**src/rtl/cordic_fixedpoint_input_phase_sequencer.sv**
```systemverilog
// Walks the phase ROM 0..NUM_VECTORS-1, hiding its 1-cycle read latency, and hands each angle to the
// CORDIC core over valid/ready. Define CORDIC_SEQ_LOOP_EN to let a held iStart restart passes back-to-back.
module cordic_fixedpoint_input_phase_sequencer #(
  parameter int ADDR_W      = 5,
  parameter int DATA_W      = 24,
  parameter int NUM_VECTORS = 32
) (
  input  logic              iClk,
  input  logic              iRst,
  input  logic              iStart,
  output logic [ADDR_W-1:0] oAddr_phase,
  input  logic [DATA_W-1:0] iPhase_rom,
  output logic [DATA_W-1:0] oPhase,
  output logic              oValid,
  input  logic              iReady,
  output logic              oBusy,
  output logic              oDone,
  output logic [ADDR_W:0]   oCount
);

  localparam int CNT_W = ADDR_W + 1;

  typedef enum logic [1:0] {S_IDLE, S_FETCH, S_VALID, S_DONE} state_t;

  state_t            state, state_nxt;
  logic [ADDR_W-1:0] index, index_nxt;
  logic              hs, last, restart;

  always_comb begin
    hs   = (state == S_VALID) && iReady;
    last = (index == ADDR_W'(NUM_VECTORS - 1));
`ifdef CORDIC_SEQ_LOOP_EN
    restart = hs && last && iStart;
`else
    restart = 1'b0;
`endif
  end

  always_ff @(posedge iClk) begin
    if (iRst) state <= S_IDLE;
    else      state <= state_nxt;
  end

  always_comb begin
    state_nxt = state;
    index_nxt = index;
    case (state)
      S_IDLE:  if (iStart) state_nxt = S_FETCH;
      S_FETCH: state_nxt = S_VALID;
      S_VALID: begin
        if (hs) begin
          if (last) begin
            index_nxt = '0;
            state_nxt = restart ? S_FETCH : S_DONE;
          end else begin
            index_nxt = index + ADDR_W'(1);
            state_nxt = S_FETCH;
          end
        end
      end
      S_DONE:  state_nxt = S_IDLE;
      default: state_nxt = S_IDLE;
    endcase
  end

  // The ROM registers its address, so it is fed the next index during the handshake
  // cycle; that way the data for the new index is already there throughout FETCH.
  always_comb begin
    oAddr_phase = index_nxt;
    oValid      = (state == S_VALID);
    oBusy       = (state == S_FETCH) || (state == S_VALID);
  end

  always_ff @(posedge iClk) begin
    if (iRst) begin
      index  <= '0;
      oPhase <= '0;
      oCount <= '0;
      oDone  <= 1'b0;
    end else begin
      index <= index_nxt;
      oDone <= hs && last;
      if (state == S_FETCH) oPhase <= iPhase_rom;
      if (((state == S_IDLE) && iStart) || restart) oCount <= '0;
      else if (hs)                                 oCount <= oCount + CNT_W'(1);
    end
  end

endmodule
```
**config.mk**
```make
export PLATFORM = ihp-sg13g2
export DESIGN_NAME = cordic_fixedpoint_input_phase_sequencer
export DESIGN_NICKNAME = d
export VERILOG_FILES = /design/src/rtl/cordic_fixedpoint_input_phase_sequencer.sv
export SDC_FILE = /design/constraint.sdc
export NUM_CORES = 1
export LEC_CHECK = 0
export BUFFER_PORTS_ARGS = -buffer_cell sg13g2_buf_2
export CAP_MARGIN = 25
export CORE_MARGIN = 30
export CORE_UTILIZATION = 52
export CTS_BUF_LIST = sg13g2_buf_8
export DETAILED_ROUTE_END_ITERATION = 8
export MAX_ROUTING_LAYER = Metal4
export PLACE_DENSITY = 0.83
export SLEW_MARGIN = 20
export SYNTH_ARGS = -nofsm -noshare
export SYNTH_HDL_FRONTEND = slang
export SYNTH_SLANG_ARGS = --single-unit
```
**constraint.sdc**
```tcl
create_clock -name iClk -period 1.3 [get_ports iClk]
set_clock_uncertainty 0.2 [all_clocks]
set_input_delay 0.065 -clock iClk [delete_from_list [all_inputs] [get_ports iClk]]
set_output_delay 0.065 -clock iClk [all_outputs]
set_load 0.02 [all_outputs]
```
==> After elaboration in Yosys (flattened, before gate mapping) <==
Index checks and enable logic that the tools add are counted.
W data, S select, Z words.
{ "totals": {"reg_bits": 38, "wordCells": 27} }
{ "op_classes": {"add_sub_neg": 2, "eq_ne": 6, "mux": 7, "n_reduce_logical": 7} }
{ "op_table": {"columns": ["op", "n"], "rows": [
  ["$mux W5", 3],
  ["$pmux W2 S4", 1],
  ["$add A6 B1 Y6 const B", 1],
  ["$mux W2", 3],
  ["$add A5 B1 Y5 const B", 1],
  ["$eq A5 B5 Y1 const B", 1],
  ["$eq A2 B2 Y1 const B", 2],
  ["$logic_and A1 B1 Y1", 3],
  ["$eq A2 B1 Y1 const B", 1],
  ["$logic_not A2 Y1", 1],
  ["$ne A2 B1 Y1 const B", 1],
  ["$ne A2 B2 Y1 const B", 1],
  ["$reduce_and A2 Y1", 1],
  ["$reduce_or A2 Y1", 1],
  ["$logic_or A1 B1 Y1", 1]
]} }

==> Logic depth before layout (Yosys ltp) <==
Gate-level depths: netlist of run 1.
{ "depth": {"ltp_word": 4, "ltp_mapped": 5, "depth_no_buf": 4} }

==> Worst setup path after synthesis of run 1 <==
No wires, ideal clock.
{ "synth_path": {"path_kind": "reg2reg", "start": "reg state[1]", "end": "reg index[0]", "setup_time_ns": 0.117, "t_arrival_ns": 0.801, "t_required_ns": 0.983, "path_slack_ns": 0.182, "stages_incl_launch_ff": 5, "path_buffers": 1, "period_less_slack_ns": 1.118, "cell_sequence": "dfrbpq_1 > nand3b_1 > buf_4 > xnor2_1 > and2_1"} }
{ "synth_via": {"elab_chain_len": 4} }
{ "synth_lines": {"columns": ["item", "line_no", "text"], "rows": [
  ["from (decl)", "25", "state_t state, state_nxt;"],
  ["from (signal assigned)", "41", "else state <= state_nxt;"],
  ["$eq A2 B2 Y1 *", "30, 47", null],
  ["$logic_and A1 B1 Y1", "30", "hs = (state == S_VALID) && iReady;"],
  ["$mux W5", "51", "if (hs) begin"],
  ["$mux W5 *", "47", "case (state)"],
  ["net oAddr_phase[0]", "11", "output logic [ADDR_W-1:0] oAddr_phase,"],
  ["to (signal assigned)", "81", "index <= index_nxt;"],
  ["to (decl)", "26", "logic [ADDR_W-1:0] index, index_nxt;"]
]} }
Mark *: on every way through the listed nets, which the timed path passes. The rest lies on a longest branch.
A chain may end at the register's enable or synchronous reset.

==> Worst setup path after layout of run 1 <==
{ "layout_path": {"start": "reg state[0]", "end": "out oAddr_phase[2]"} }
{ "layout_via": {"elab_chain_len": 4} }
{ "layout_lines": {"columns": ["item", "line_no"], "rows": [
  ["$eq A2 B2 Y1 *", "30, 47"],
  ["$logic_and A1 B1 Y1", "30"],
  ["$mux W5", "51"],
  ["$mux W5 *", "47"],
  ["to (decl)", "11"]
]} }
Every way passes the cells marked *; elsewhere a longest branch is shown, timed or not.

==> flow_metrics.tcl, run 1 <==
set metrics [dict create \
    via_per_inst 5.14 \
    drt_iter0_markers 188 \
    yosysMostFrequentCell "nand2_1" \
    cp_max_fo 6 \
    portBuffers 65 \
    yosysTopAreaCell "dfrbpq_1" \
    post-route-period-util_pct 98.9 \
    final_nets 386 \
    r2r-start "state[1]" \
    grt_util_all_layers_pct 8.67 \
    place_ws_ns 0.105 \
    power_density_mw_per_mm2 551 \
    layout-drive-gt1-share_pct 24.0 \
    synth.ff_latch_count 38 \
    setup_ws_ns 0.0149 \
    status "finished clean" \
    power_frac_comb_pct 10.5 \
    fp.dieH_um 140 \
    place_congestion 0.641 \
    cts_buffer_depth 2 \
    p_seq_share_pct 60.1 \
    p_sw_share_pct 16.9 \
    wirelength_mm 8.92 \
    antenna_found_initial 0 \
    synth_ff_type "dfrbpq_1" \
    power_switching_mw 0.468 \
    syn_to_final_growth_pct 51.6 \
    clk_pin_slew_ns 0.03 \
    end_kind "primary output" \
    r2r_end "state[0]" \
    critPathCapture "oAddr_phase[2]" \
    std_cell_rows 21 \
    num_antenna_cells 0 \
    rr_worst_depth 6 \
    grt_setup_unrepaired "true" \
    coreArea_mm2 0.00629 \
    dp_hpwl_mm 6.05 \
    final_cells 358 \
    clkPwrFrac_pct 29.3 \
    cts_root_buffer "buf_8" \
    cap_viol_max_count 0 \
    vdd_ir_drop_max_uv 6330 \
    initial_core_util_pct 52.6 \
    syn_area_mm2 0.00331 \
    n_tap_cell 0 \
    drcViolationCount 0 \
    leakage_nw 119 \
    die-width_um 140 \
    ioPinCount 66 \
    worstPathArrival_ns 1.02 \
    worst_ep_required_time_ns 1.03 \
    grt_pass1_vias 1838 \
    synth_top_area_share_pct 56.3 \
    cp-start-kind "flop" \
    p_total_mw 2.76 \
    cts.sinks 38 \
    wl_per_cell_um 24.9 \
    fmaxAchievable_mhz 778 \
    p_int_mw 2.29 \
    finalMaxSlewViolations 0 \
    drv_fanout 0 \
    whs_ns 0.00797 \
    tightest_slew_ns 0.232 \
    fin_crit_ns 1.29 \
    hold_viol 0 \
    min_path_type "in2reg" \
    synthTopCellsByArea "dfrbpq_1 (56%), nand2_1 (12%), a21oi_1 (9.6%), mux2_1 (3.3%), buf_2 (2.2%)" \
    gr-total-overflow 0 \
    ys_seq_area_share_pct 56.3 \
    finalSetupViolations 0 \
    dieArea_mm2 0.0195 \
    h-tree-depth 3 \
    grt_max_degree 9 \
    insertion_delay_ns 0.17 \
    syn_inst 198 \
    numCtsBuffers 9 \
    avgSynthCellArea_um2 16.7 \
    synth_warnings 1 \
    synth.distinct_cells 27 \
    tritoncts "built" \
    firstDrtPassIters 5 \
    rrSetupSlack_ns 0.03 \
    yosys-top-cells-count "nand2_1 (55), dfrbpq_1 (38), a21oi_1 (35)" \
    critPathKind "reg2out" \
    num_vias 1839 \
    grt_pass1_wl_mm 13.2 \
    startpoint "state[0]" \
    setup_tns_ns 0 \
    dp.cells 305 \
    slew_headroom_pct 90.8 \
    final_antenna_net_count 0 \
]
critical path, cell delays in order, from the launching register on:
cell and delay [ns]:
dfrbpq_2 0.19, nand3b_1 0.17, buf_2 0.15, o21ai_1 0.14, nand2_1 0.09, buf_2 0.11
what timing repair did:
item | CTS | global route
endpoints found under the hold margin | 31 | 0
hold buffers | 31 | 0
pin swaps | 2 | 5
gates resized for setup | 3 | 3
setup buffers | 4 | 7
setup endpoints to repair | 4 | 6
cell type report:
type | count | area, um2
timing repair buffer | 123 | 1300
clock inverter | 2 | 10.9
sequential | 38 | 1870
inverter | 7 | 38.1
fill | 252 | 1270
tie | 38 | 276
clock buffer | 9 | 212
multi-input combinational | 141 | 1310
per-layer routing:
metal / wire length, um / share of wire [%] / vias to the layer above / global-route usage, %
Metal3: 3270 / 37 / 47 / 8.40
Metal1: - / - / 959 / -
Metal2: 5410 / 61 / 833 / 17.6
Metal5: 0 / 0 / - / -
Metal4: 236 / 2.6 / 0 / 0.117
placed cells by master (no fill, tap or decap), types with 2 or more instances in the layout:
| cell type | instances |
|---|---|
| a21oi_1 | 35 |
| and3_1 | 2 |
| buf_1 | 23 |
| buf_2 | 68 |
| buf_8 | 9 |
| dfrbpq_1 | 36 |
| dfrbpq_2 | 2 |
| dlygate4sd3_1 | 30 |
| inv_1 | 9 |
| mux2_1 | 6 |
| nand2_1 | 54 |
| nand2b_1 | 5 |
| nor2_1 | 5 |
| nor2_2 | 2 |
| nor2b_1 | 5 |
| nor3_1 | 3 |
| nor3_2 | 2 |
| o21ai_1 | 3 |
| or2_1 | 3 |
| or3_1 | 3 |
| tiehi | 38 |
| xnor2_1 | 2 |
| xor2_1 | 3 |
power groups by stage:
stage,Sequential [mW],Combinational (mW),Clock [mW]
global route,1.66,0.315,0.861
detailed placement,1.67,0.212,0
finish,1.66,0.291,0.810
floorplan,1.69,0.0981,0
CTS,1.66,0.274,0.816
global placement,1.67,0.208,0
cell families (layout without fill, tap and decap cells):
family / after synthesis / in the layout / share of synthesized area, %
mux: 6 / 6 / 3.29
flops: 38 / 38 / 56.3
compound gates: 40 / 40 / 11.3
other cells: 1 / 38 / 0.220
xor+xnor: 5 / 5 / 2.20
simple gates: 90 / 90 / 22.3
buf+inv: 18 / 141 / 4.45
through the flow:
| stage | instance area, um2 | util, % |
|---|---|---|
| finish | 5010 | 79.7 |
| global route | 5010 | 79.7 |
| CTS | 4950 | 78.8 |
| detailed placement | 4180 | 66.6 |
| global placement | 4180 | 66.6 |
| floorplan | 3570 | - |
worst min path at each step:
stage | slack (ns) | to | start | cells after the start
CTS | 0.005 | oCount[4] | iReady | 4
global route | 0.004 | oCount[4] | iReady | 4
global placement | 0.03 | oPhase[20] | iPhase_rom[20] | 3
detailed placement | 0.04 | oPhase[21] | iPhase_rom[21] | 3
finish | 0.008 | oCount[4] | iReady | 4
floorplan | -0.03 | oPhase[0] | iPhase_rom[0] | 2
registers in the layout (all words and copies together) (netlist names):
signal and count:
oPhase 24, oCount 6, oDone 1, state 2, index 5
Power figures use the tool's default switching activity.
==> run 2, diff against run 1 <==
Settings changed: HOLD_SLACK_MARGIN set to 0.08.
==> flow_metrics.tcl, run 2 (same netlist as run 1, synthesis figures left out) <==
set metrics [dict create \
    rr_worst_depth 4 \
    regMostFlops "oPhase" \
    dp_hpwl_mm 6.05 \
    drt_iter0_markers 161 \
    portBuffers 65 \
    fmaxAchievable_mhz 785 \
    cp-start-kind "flop" \
    power_density_mw_per_mm2 554 \
    std_cell_rows 21 \
    grt_pass1_vias 1807 \
    fp.dieH_um 140 \
    grt_pass1_wl_mm 13.1 \
    whs_ns 0.0994 \
    min_path_type "reg2reg" \
    leakage_nw 121 \
    final_antenna_net_count 0 \
    finalSetupViolations 0 \
    worst_ep_required_time_ns 1.03 \
    coreArea_mm2 0.00629 \
    place_ws_ns 0.105 \
    top_regs "oPhase x24, oCount x6, index x5" \
    n_tap_cell 0 \
    insertion_delay_ns 0.17 \
    vdd_ir_drop_max_uv 4190 \
    startpoint "state[1]" \
    r2r-start "oCount[2]" \
    critPathKind "reg2out" \
    final_nets 380 \
    via_per_inst 5.18 \
    grt_util_all_layers_pct 8.56 \
    syn_to_final_growth_pct 50.4 \
    gr-total-overflow 0 \
    postPlaceCellArea_mm2 0.00418 \
    drcViolationCount 0 \
    worstPathArrival_ns 1.01 \
    drv_fanout 0 \
    fin_crit_ns 1.27 \
    fin_area_mm2 0.00497 \
    post-route-period-util_pct 97.9 \
    ioPinCount 66 \
    wirelength_mm 8.75 \
    hold_viol 0 \
    setup_ws_ns 0.0267 \
    utilization_pct 79.1 \
    firstDrtPassIters 4 \
    wl_per_cell_um 24.9 \
    slew_headroom_pct 90.4 \
    min_to "state[0]" \
    numCtsBuffers 9 \
    status "finished clean" \
    min_path_cells 1 \
    cap_viol_max_count 0 \
    largest_reg_flops 24 \
    finalMaxSlewViolations 0 \
    end_kind "primary output" \
    r2r_end "oCount[3]" \
    layout_commonest_cell "buf_2" \
    num_vias 1823 \
    grt_max_degree 9 \
    tritoncts "built" \
    rrSetupSlack_ns 0.06 \
    place_congestion 0.641 \
    tightest_slew_ns 0.240 \
    cp_max_fo 7 \
    cts.sinks 38 \
    num_antenna_cells 0 \
    die-width_um 140 \
    p_total_mw 2.75 \
    layout_common_cells "buf_2 (69), nand2_1 (54), tiehi (38)" \
    initial_core_util_pct 52.6 \
    min_from "state[0]" \
    h-tree-depth 3 \
    antenna_found_initial 0 \
    cts_root_buffer "buf_8" \
    cts_buffer_depth 2 \
    dieArea_mm2 0.0195 \
    layout-drive-gt1-share_pct 25.0 \
    clk_pin_slew_ns 0.03 \
    grt_setup_unrepaired "true" \
]
[run 2: changes by cell type in the layout (fill, tap and decap cells not counted)]
cell,before,now
buf_1,23,17
buf_2,68,69
dlygate4sd2_1,1,0
nor3_1,3,2
nor3_2,2,3
[run 2: repair_timing]
item                                    4_1_cts  5_1_grt
hold endpoints to repair                     34        2
endpoints found under the setup margin        4        7
setup buffers                                 4        2
resized for setup                             3        3
hold buffers                                 29        1
cloned                                        0        0
pin swaps                                     2        2
[run 2: power by group]
group          switching, mW  internal [mW]
sequential            0.0191           1.64
clock                  0.299          0.512
combinational          0.148          0.132
[run 2: worst max-delay path by stage]
stage	to	slack, ns
floorplan	index[0]	0.18
global placement	oCount[5]	0.17
detailed placement	oAddr_phase[2]	0.10
CTS	oAddr_phase[3]	-0.006
global route	oAddr_phase[3]	-0.01
finish	oAddr_phase[3]	0.03
[run 2: final cells by class]
type / count / area, um2
repair buffers: 117 / 1250
clock buffers: 9 / 212
fillers: 255 / 1320
multi-input cells: 141 / 1320
inverters: 7 / 38.1
tie cells: 38 / 276
clock inverters: 2 / 10.9
flip-flops and latches: 38 / 1870
[run 2: critical path, stage by stage, from the launching register on]
cell and delay, ns:
dfrbpq_2 0.22, nand3b_1 0.13, buf_2 0.12, nor3_2 0.13
xor2_1 0.13, buf_2 0.11
[run 2: routing by layer]
metal / vias to the layer above / wire, um / global-route usage [%] / part of all wire, %
Metal5: - / 0 / - / 0
Metal1: 953 / - / - / -
Metal2: 823 / 5260 / 17.4 / 60
Metal3: 47 / 3250 / 8.23 / 37
Metal4: 0 / 240 / 0.117 / 2.7
[run 2: through the flow]
step                      instances  TNS (ns)
after floorplan                 235         0
after global placement          305         0
after detailed placement        305         0
after CTS                       349  -0.00554
after global routing            352   -0.0130
final                           352         0
==> run 3, diff against run 2 <==
Settings changed: GPL_ROUTABILITY_DRIVEN set to 0, PLACE_DENSITY 0.83 to 0.91, SETUP_SLACK_MARGIN set to 0.05.
==> flow_metrics.tcl, run 3 (same netlist as run 1, synthesis figures left out) <==
set metrics [dict create \
    initial_core_util_pct 52.6 \
    via_per_inst 5.10 \
    setup_ws_ns 0.0653 \
    wl_per_cell_um 23.6 \
    gr-total-overflow 0 \
    die-width_um 140 \
    antenna_found_initial 0 \
    r2r-start "state[1]" \
    dp.cells 305 \
    p_int_mw 2.28 \
    insertion_delay_ns 0.17 \
    cp-start-kind "flop" \
    r2r_end "oCount[5]" \
    final_cells 349 \
    cts.sinks 38 \
    grt_util_all_layers_pct 8.21 \
    startpoint "state[1]" \
    final_antenna_net_count 0 \
    hold_viol 0 \
    tightest_slew_ns 0.191 \
    vdd_ir_drop_max_uv 4680 \
    rrSetupSlack_ns 0.14 \
    wirelength_mm 8.24 \
    cap_viol_max_count 0 \
    fp.dieH_um 140 \
    power_density_mw_per_mm2 560 \
    std_cell_rows 21 \
    num_antenna_cells 0 \
    dieArea_mm2 0.0195 \
    final_nets 377 \
    layout-drive-gt1-share_pct 24.6 \
    grt_max_degree 9 \
    fin_area_mm2 0.00491 \
    drt_iter0_markers 144 \
    coreArea_mm2 0.00629 \
    drcViolationCount 0 \
    layout_common_cells "buf_2 (68), nand2_1 (54), tiehi (38)" \
    ioPinCount 66 \
    power_frac_comb_pct 9.8 \
    layout_commonest_cell "buf_2" \
    post-route-period-util_pct 95.0 \
    tritoncts "built" \
    grt_pass1_wl_mm 12.6 \
    min_path_type "reg2reg" \
    p_sw_share_pct 17.0 \
    rr_worst_depth 4 \
    status "finished clean" \
    grt_setup_unrepaired "true" \
    postPlaceCellArea_mm2 0.00417 \
    dr_wl_metal3_mm 3.05 \
    critPathCapture "oAddr_phase[2]" \
    syn_to_final_growth_pct 48.6 \
    drv_fanout 0 \
    cp_max_fo 6 \
    min_from "oPhase[5]" \
    leakage_nw 123 \
    dp_hpwl_mm 6.04 \
    slew_headroom_pct 92.4 \
    grt_pass1_vias 1800 \
    wl_metal2_mm 4.93 \
    p_seq_share_pct 60.3 \
    largest_reg_flops 24 \
    metal4_length_um 255 \
    worstPathArrival_ns 0.97 \
    cts_buffer_depth 2 \
    whs_ns 0.0969 \
    n_tap_cell 0 \
    num_vias 1779 \
    top_regs "oPhase x24, oCount x6, index x5" \
    finalSetupViolations 0 \
    h-tree-depth 3 \
    nFillCells 261 \
    finalMaxSlewViolations 0 \
    utilization_pct 78.2 \
    clkPwrFrac_pct 29.8 \
    critPathKind "reg2out" \
    cts_root_buffer "buf_8" \
    numCtsBuffers 9 \
    regMostFlops "oPhase" \
    power_switching_mw 0.467 \
    firstDrtPassIters 4 \
    portBuffers 65 \
    place_ws_ns 0.135 \
    end_kind "primary output" \
    fmaxAchievable_mhz 810 \
    fin_crit_ns 1.23 \
    worst_ep_required_time_ns 1.03 \
    clk_pin_slew_ns 0.03 \
]
==> run 3: what timing repair did <==
action | in CTS | in global routing
hold buffers | 27 | 0
setup buffers | 3 | 3
endpoints found under the hold margin | 34 | 0
endpoints found under the setup margin | 5 | 5
gates resized for setup | 5 | 1
pin swaps | 3 | 4
==> run 3: worst min path at each step <==
stage               depth (start not counted)  slack [ns]          to
global placement                            3        0.04  oPhase[12]
global route                                2        0.12  oPhase[12]
detailed placement                          3        0.04  oPhase[17]
finish                                      2         0.1   oPhase[5]
floorplan                                   2       -0.03   oPhase[0]
CTS                                         1         0.1    state[0]
==> run 3: worst max-delay path, cell delays in order, from the launching register on <==
cell,delay (ns)
dfrbpq_2,0.21
nand3b_1,0.12
buf_2,0.12
o21ai_1,0.14
nand2_1,0.09
buf_2,0.11
==> run 3: power groups by stage <==
stage / Clock (mW) / Combinational (mW) / Sequential [mW]
detailed placement: 0 / 0.211 / 1.67
floorplan: 0 / 0.0981 / 1.69
CTS: 0.833 / 0.263 / 1.66
finish: 0.820 / 0.271 / 1.66
global route: 0.873 / 0.297 / 1.66
global placement: 0 / 0.206 / 1.67
==> run 3: routing by layer <==
metal   vias to the layer above  part of all wire, %  track usage, %
Metal1                      943                    -               -
Metal4                        0                  3.1           0.117
Metal3                       47                   37            7.80
Metal2                      789                   60            16.8
Metal5                        -                    0               -
==> run 3: stage by stage <==
stage          power, mW  setup TNS [ns]
6_report            2.75               0
5_1_grt             2.83        -0.00323
4_1_cts             2.76               0
3_5_place_dp        1.88               0
3_3_place_gp        1.88               0
2_1_floorplan       1.79               0
==> run 3: final cells by class <==
type | count | area [um2] | share of cell area (%)
Sequential cell | 38 | 1870 | 38.0
Multi-Input combinational cell | 141 | 1310 | 26.6
Timing Repair Buffer | 114 | 1200 | 24.5
Tie cell | 38 | 276 | 5.61
Clock buffer | 9 | 212 | 4.32
Inverter | 7 | 38.1 | 0.775
Clock inverter | 2 | 10.9 | 0.222
